`src/rtl/uart_arb_pkg.sv`:
```
// Shared types and constants for the UART transmit arbiter.
package uart_arb_pkg;

  localparam int unsigned BYTE_W = 8;

  localparam logic [BYTE_W-1:0] CHAR_CR = 8'h0D;
  localparam logic [BYTE_W-1:0] CHAR_LF = 8'h0A;

  typedef enum logic [1:0] {
    IDLE  = 2'd0,
    ISSUE = 2'd1,
    GUARD = 2'd2,
    WAIT  = 2'd3
  } send_state_t;

  typedef enum logic [1:0] {
    NONE = 2'd0,
    A    = 2'd1,
    B    = 2'd2
  } grant_t;

endpackage

```
`src/rtl/uart_tx_arbiter_sync_fifo.sv`:
```
// Synchronous byte FIFO with wrap-bit pointers; accepts push+pop together when full.
module sync_fifo #(
  parameter int unsigned WIDTH = 8,
  parameter int unsigned DEPTH = 16
) (
  input  logic             clk,
  input  logic             reset,
  input  logic             push,
  input  logic             pop,
  input  logic [WIDTH-1:0] din,
  output logic [WIDTH-1:0] dout,
  output logic             full,
  output logic             empty
);

  localparam int unsigned AW = $clog2(DEPTH);

  logic [AW:0]      r_wr_ptr;
  logic [AW:0]      r_rd_ptr;
  logic [WIDTH-1:0] r_mem [DEPTH];
  logic             w_do_push;
  logic             w_do_pop;

  assign empty     = (r_wr_ptr == r_rd_ptr);
  assign full      = (r_wr_ptr[AW] != r_rd_ptr[AW]) &&
                     (r_wr_ptr[AW-1:0] == r_rd_ptr[AW-1:0]);
  assign w_do_pop  = pop && !empty;
  assign w_do_push = push && (!full || w_do_pop);
  assign dout      = r_mem[r_rd_ptr[AW-1:0]];

  // Pointer update; wraps modulo 2*DEPTH through the extra MSB.
  always_ff @(posedge clk) begin
    if (reset) begin
      r_wr_ptr <= '0;
      r_rd_ptr <= '0;
    end else begin
      if (w_do_push) r_wr_ptr <= r_wr_ptr + (AW+1)'(1);
      if (w_do_pop)  r_rd_ptr <= r_rd_ptr + (AW+1)'(1);
    end
  end

  // Storage write; contents need no reset since pointers gate visibility.
  always_ff @(posedge clk) begin
    if (w_do_push) r_mem[r_wr_ptr[AW-1:0]] <= din;
  end

endmodule

```
`src/rtl/uart_tx_arbiter.sv`:
```
// Two-client arbiter feeding a byte FIFO that paces writes into a uart_tx.
// Optional macro UART_TX_ARB_CRLF_EN: a queued LF is sent as CR then LF.
module uart_tx_arbiter
  import uart_arb_pkg::*;
#(
  parameter int unsigned DEPTH = 16
) (
  input  logic              clk,
  input  logic              reset,
  input  logic              a_wr,
  input  logic [BYTE_W-1:0] a_din,
  input  logic              a_lock,
  output logic              a_ready,
  input  logic              b_wr,
  input  logic [BYTE_W-1:0] b_din,
  input  logic              b_lock,
  output logic              b_ready,
  output logic              uart_wr,
  output logic [BYTE_W-1:0] uart_din,
  input  logic              uart_ready,
  output logic              idle
);

  grant_t            r_grant;
  grant_t            w_grant_nxt;
  send_state_t       r_state;
  send_state_t       w_state_nxt;
  logic              w_full;
  logic              w_empty;
  logic              w_push;
  logic              w_pop;
  logic              w_load;
  logic              w_send_cr;
  logic [BYTE_W-1:0] w_head;
  logic [BYTE_W-1:0] w_fifo_din;
  logic [BYTE_W-1:0] w_next_byte;
  logic [BYTE_W-1:0] r_din;

  assign a_ready    = !reset && (r_grant == A) && !w_full;
  assign b_ready    = !reset && (r_grant == B) && !w_full;
  assign w_push     = (a_wr && a_ready) || (b_wr && b_ready);
  assign w_fifo_din = (r_grant == A) ? a_din : b_din;

  assign uart_wr  = !reset && (r_state == ISSUE);
  assign uart_din = reset ? '0 : r_din;
  assign idle     = !reset && w_empty && (r_state == IDLE) && (r_grant == NONE);

  sync_fifo #(
    .WIDTH (BYTE_W),
    .DEPTH (DEPTH)
  ) u_fifo (
    .clk   (clk),
    .reset (reset),
    .push  (w_push),
    .pop   (w_pop),
    .din   (w_fifo_din),
    .dout  (w_head),
    .full  (w_full),
    .empty (w_empty)
  );

`ifdef UART_TX_ARB_CRLF_EN
  logic r_cr;

  // An LF head goes out as CR first; the flag remembers the CR was sent.
  assign w_send_cr   = (w_head == CHAR_LF) && !r_cr;
  assign w_next_byte = w_send_cr ? CHAR_CR : w_head;

  // CR flag: set by the CR issue, cleared by the following LF issue.
  always_ff @(posedge clk) begin
    if (reset)                 r_cr <= 1'b0;
    else if (r_state == ISSUE) r_cr <= w_send_cr;
  end
`else
  assign w_send_cr   = 1'b0;
  assign w_next_byte = w_head;
`endif

  // Grant and sender state registers.
  always_ff @(posedge clk) begin
    if (reset) begin
      r_grant <= NONE;
      r_state <= IDLE;
    end else begin
      r_grant <= w_grant_nxt;
      r_state <= w_state_nxt;
    end
  end

  // Grant selection: A has priority from NONE; owner keeps it while wr or lock.
  always_comb begin
    w_grant_nxt = r_grant;
    case (r_grant)
      NONE: begin
        if (a_wr || a_lock)      w_grant_nxt = A;
        else if (b_wr || b_lock) w_grant_nxt = B;
      end
      A:       if (!(a_wr || a_lock)) w_grant_nxt = NONE;
      B:       if (!(b_wr || b_lock)) w_grant_nxt = NONE;
      default: w_grant_nxt = NONE;
    endcase
  end

  // Sender sequencing: one-cycle write pulse, one guard cycle, then wait for ready.
  always_comb begin
    w_state_nxt = r_state;
    w_pop       = 1'b0;
    w_load      = 1'b0;
    case (r_state)
      IDLE: begin
        if (!w_empty && uart_ready) begin
          w_state_nxt = ISSUE;
          w_load      = 1'b1;
        end
      end
      ISSUE: begin
        w_state_nxt = GUARD;
        w_pop       = !w_send_cr;
      end
      GUARD:   w_state_nxt = WAIT;
      WAIT:    if (uart_ready) w_state_nxt = IDLE;
      default: w_state_nxt = IDLE;
    endcase
  end

  // Output byte captured on entry to ISSUE and held until the next issue.
  always_ff @(posedge clk) begin
    if (reset)       r_din <= '0;
    else if (w_load) r_din <= w_next_byte;
  end

endmodule

```
`config.mk`:
```
export PLATFORM = ihp-sg13g2
export DESIGN_NAME = uart_tx_arbiter
export DESIGN_NICKNAME = d
export VERILOG_FILES = /design/src/rtl/uart_arb_pkg.sv /design/src/rtl/uart_tx_arbiter_sync_fifo.sv /design/src/rtl/uart_tx_arbiter.sv
export SDC_FILE = /design/constraint.sdc
export NUM_CORES = 1
export LEC_CHECK = 0
export ABC_AREA = 1
export BUFFER_PORTS_ARGS = -buffer_cell sg13g2_buf_2
export CORE_ASPECT_RATIO = 0.5
export CORE_MARGIN = 18
export CORE_UTILIZATION = 65
export DETAILED_ROUTE_END_ITERATION = 8
export PLACE_DENSITY = 0.86
export SYNTH_ARGS = -nofsm -noshare
export SYNTH_HDL_FRONTEND = slang
export SYNTH_SLANG_ARGS = --single-unit
export TNS_END_PERCENT = 100
```
`constraint.sdc`:
```
create_clock -name clk -period 3.4 [get_ports clk]
set_input_delay 0.34 -clock clk [delete_from_list [all_inputs] [get_ports clk]]
set_output_delay 0.34 -clock clk [all_outputs]
set_load 0.02 [all_outputs]
```
==> results.py <==
metrics = {
    "outcome": {
        "status": "complete, but fails checks",
        "violations": "fanout limit",
    },
    "routing": {
        "drt_iter0_drc": 714,
        "metal4WireLength_um": 2510,
        "detail_route.wl_per_cell_um": 27.3,
        "wl_metal3_um": 15100,
        "drt-metal2-wl_um": 16100,
        "ant_nets": 0,
        "routed_via_density": 6.27,
        "drc_errors": 0,
        "wl_um": 33800,
        "firstDrtPassIters": 7,
        "vias": 7766,
    },
    "yosys": {
        "ys_dominant_reg_cell": "dfrbpq_1",
        "synth_top_area_cell": "dfrbpq_1",
        "synth_area_mm2": 0.0156,
        "yosysUniqueCellTypes": 29,
        "yosysTopAreaCellShare_pct": 47.0,
        "synth-seq-cells": 150,
        "synthTopCellsByArea": "dfrbpq_1, nand2_2, nand4_1, nand2_1, nand3_1",
        "synth-seq-area-share_pct": 47.0,
        "yosysWarningCount": 1,
        "postSynthAreaPerCell_um2": 15.8,
        "syn_inst": 993,
    },
    "cts": {
        "cts_tree": "done",
        "h-tree-depth": 5,
        "clk_latency_ns": 0.37,
        "clk_pin_slew_ns": 0.03,
        "ctsResizeCount": 0,
        "cts_buffers": 49,
        "cts_setup_buffers": 0,
        "cts_buffer_depth": 3,
        "clkSinkCount": 150,
        "cts_root_buf": "buf_8",
        "hold_buffers": 0,
    },
    "power": {
        "peakVddDrop_mv": 4.22,
        "power_leakage_nw": 441,
        "powerDensity_mw_per_mm2": 266,
    },
    "die": {
        "nWellTaps": 0,
        "io_pins": 35,
        "die_h_um": 146,
        "die-area_mm2": 0.0372,
        "die_w_um": 255,
        "placementRows": 28,
        "start_util_pct": 67.5,
        "core_mm2": 0.0232,
    },
    "placement": {
        "finalWeightedCongestion": 0.488,
        "io_buffers": 34,
        "dp_hpwl_um": 24800,
        "place_area_mm2": 0.0164,
    },
    "worst_setup_path": {
        "startpoint": "u_fifo.r_rd_ptr[1]",
        "cp_slowest_cell": "dfrbpq_1",
        "crit_chain": "xnor2_1, nand2_2, nor2_2, nand2_2, nand3_1, nand2_2, buf_1, buf_1, buf_1, nand2_2, buf_1, buf_1, nor2_1, a21oi_1",
        "crit_required_ns": 3.64,
        "critPathKind": "reg -> reg",
        "crit_path_end_kind": "register",
        "reg2reg_depth": 14,
        "r2r_start": "u_fifo.r_rd_ptr[1]",
        "critPathLaunchType": "register",
        "slowest_delay_ns": 0.27,
        "crit_fanout": 8,
        "path_common_cell": "buf_1",
        "cp.arrival_ns": 2.37,
    },
    "timing": {
        "grt_setup_unrepaired": "false",
        "finalHoldViolCount": 0,
        "period_share_pct": 62.8,
        "tightest_slew_ns": 0.611,
        "clock_skew_ns": 0.00809,
        "setup_viol": 0,
        "drv_fanout": 1,
        "whs_ns": 0.173,
        "fin_crit_ns": 2.13,
        "fmax_mhz": 468,
        "slew_violations": 0,
        "finalSetupTns_ns": 0,
        "max_slew_margin_pct": 75.6,
    },
    "cells_and_area": {
        "nFillCells": 957,
        "synthToLayoutAreaGrowth_pct": 15.0,
        "final_util_pct": 77.7,
        "fin_nets": 1253,
        "antenna_cells": 0,
        "drive_above_1_share_pct": 18.3,
        "design_area_mm2": 0.0180,
    },
    "global_routing": {
        "grt_pass1_vias": 7659,
        "grt_usage_pct": 12.1,
        "grt_max_degree": 17,
        "grt_overflow_total": 0,
        "grt_antenna_before_repair": 0,
        "grt_pass1_wl_um": 53000,
    },
    "flow_run": {
        "max_cap_viol_count": 0,
    },
    "min_path": {
        "hold_path.startpoint": "b_lock",
        "hold_path_class": "in -> reg",
        "min_path_cells": 3,
    },
}
cell families after synthesis:
kind of cell	count (synthesis)	share of synthesized area, %
xor+xnor	10	0.928
compound gates	65	4.03
flops	150	47.0
simple gates	626	37.2
buf+inv	133	9.90
other cells	1	0.0464
mux	8	0.928
placed cells by master, fill, tap and decap left out:
cell type,instances
a21o_1,1
a21oi_1,40
a21oi_2,2
a221oi_1,2
a22oi_1,9
and2_1,5
buf_1,111
buf_16,16
buf_2,35
buf_8,33
dfrbpq_1,150
inv_1,31
inv_2,3
mux2_1,8
nand2_1,150
nand2_2,133
nand2b_1,61
nand3_1,98
nand4_1,120
nor2_1,31
nor2_2,4
nor2b_1,14
nor3_1,9
nor4_1,1
o21ai_1,11
tiehi,150
xnor2_1,8
xor2_1,2
through the flow:
step,power [mW],cells,setup slack (ns)
after floorplan,2.67,1142,2.11
after global placement,2.74,1179,1.29
after detailed placement,2.74,1179,1.16
after CTS,4.76,1238,1.27
after global routing,4.89,1238,1.10
final,4.78,1238,1.27
path summary, 6_finish.rpt:
kind / slack, ns / end
worst max-delay path: 1.27 / u_fifo.r_mem[15][1]
worst min-delay path: 0.17 / r_grant[1]
worst max register to register: 1.27 / u_fifo.r_mem[15][1]
worst min register to register: 0.28 / u_fifo.r_mem[12][5]
routing by layer:
| metal | GRT usage, % | vias up | share of wire (%) |
|---|---|---|---|
| Metal5 | 0 | - | 0.26 |
| Metal3 | 19.4 | 430 | 45 |
| Metal4 | 0.482 | 14 | 7.4 |
| Metal1 | - | 3786 | - |
| Metal2 | 29.8 | 3536 | 48 |
state kept, by name (all words and copies together), names as in the netlist:
| register | count |
|---|---|
| u_fifo.r_mem | 128 |
| r_grant | 2 |
| r_state | 2 |
| u_fifo.r_wr_ptr | 5 |
| r_din | 8 |
| u_fifo.r_rd_ptr | 5 |
cell type report:
class,instances,area (um2),share of cell area (%)
Tie cell,150,1090,6.05
Multi-Input combinational cell,709,6740,37.5
Inverter,24,136,0.756
Sequential cell,150,7350,40.8
Clock buffer,49,1500,8.36
Timing Repair Buffer,146,1120,6.24
Clock inverter,10,54.4,0.302
critical path, delay by kind of cell, from the launching register on:
kind / cells / cell delay, ns
buf+inv: 5 / 0.85
simple gates: 7 / 0.70
flops: 1 / 0.27
xor+xnor: 1 / 0.13
compound gates: 1 / 0.05
report_power, final:
| group | switching (mW) | internal [mW] |
|---|---|---|
| logic | 0.172 | 0.0856 |
| registers | 0.0254 | 2.46 |
| clock network | 0.638 | 1.40 |
synthesized netlist by cell type, drive strengths merged, types with 9 or more instances:
cell    instances
a22oi           9
nor2b          14
o21ai          11
nand2         283
nand2b         61
inv            24
buf           109
nand3          98
nor3            9
nand4         120
nor2           35
a21oi          42
dfrbpq        150
No activity file was read; power rests on OpenSTA's default activity.
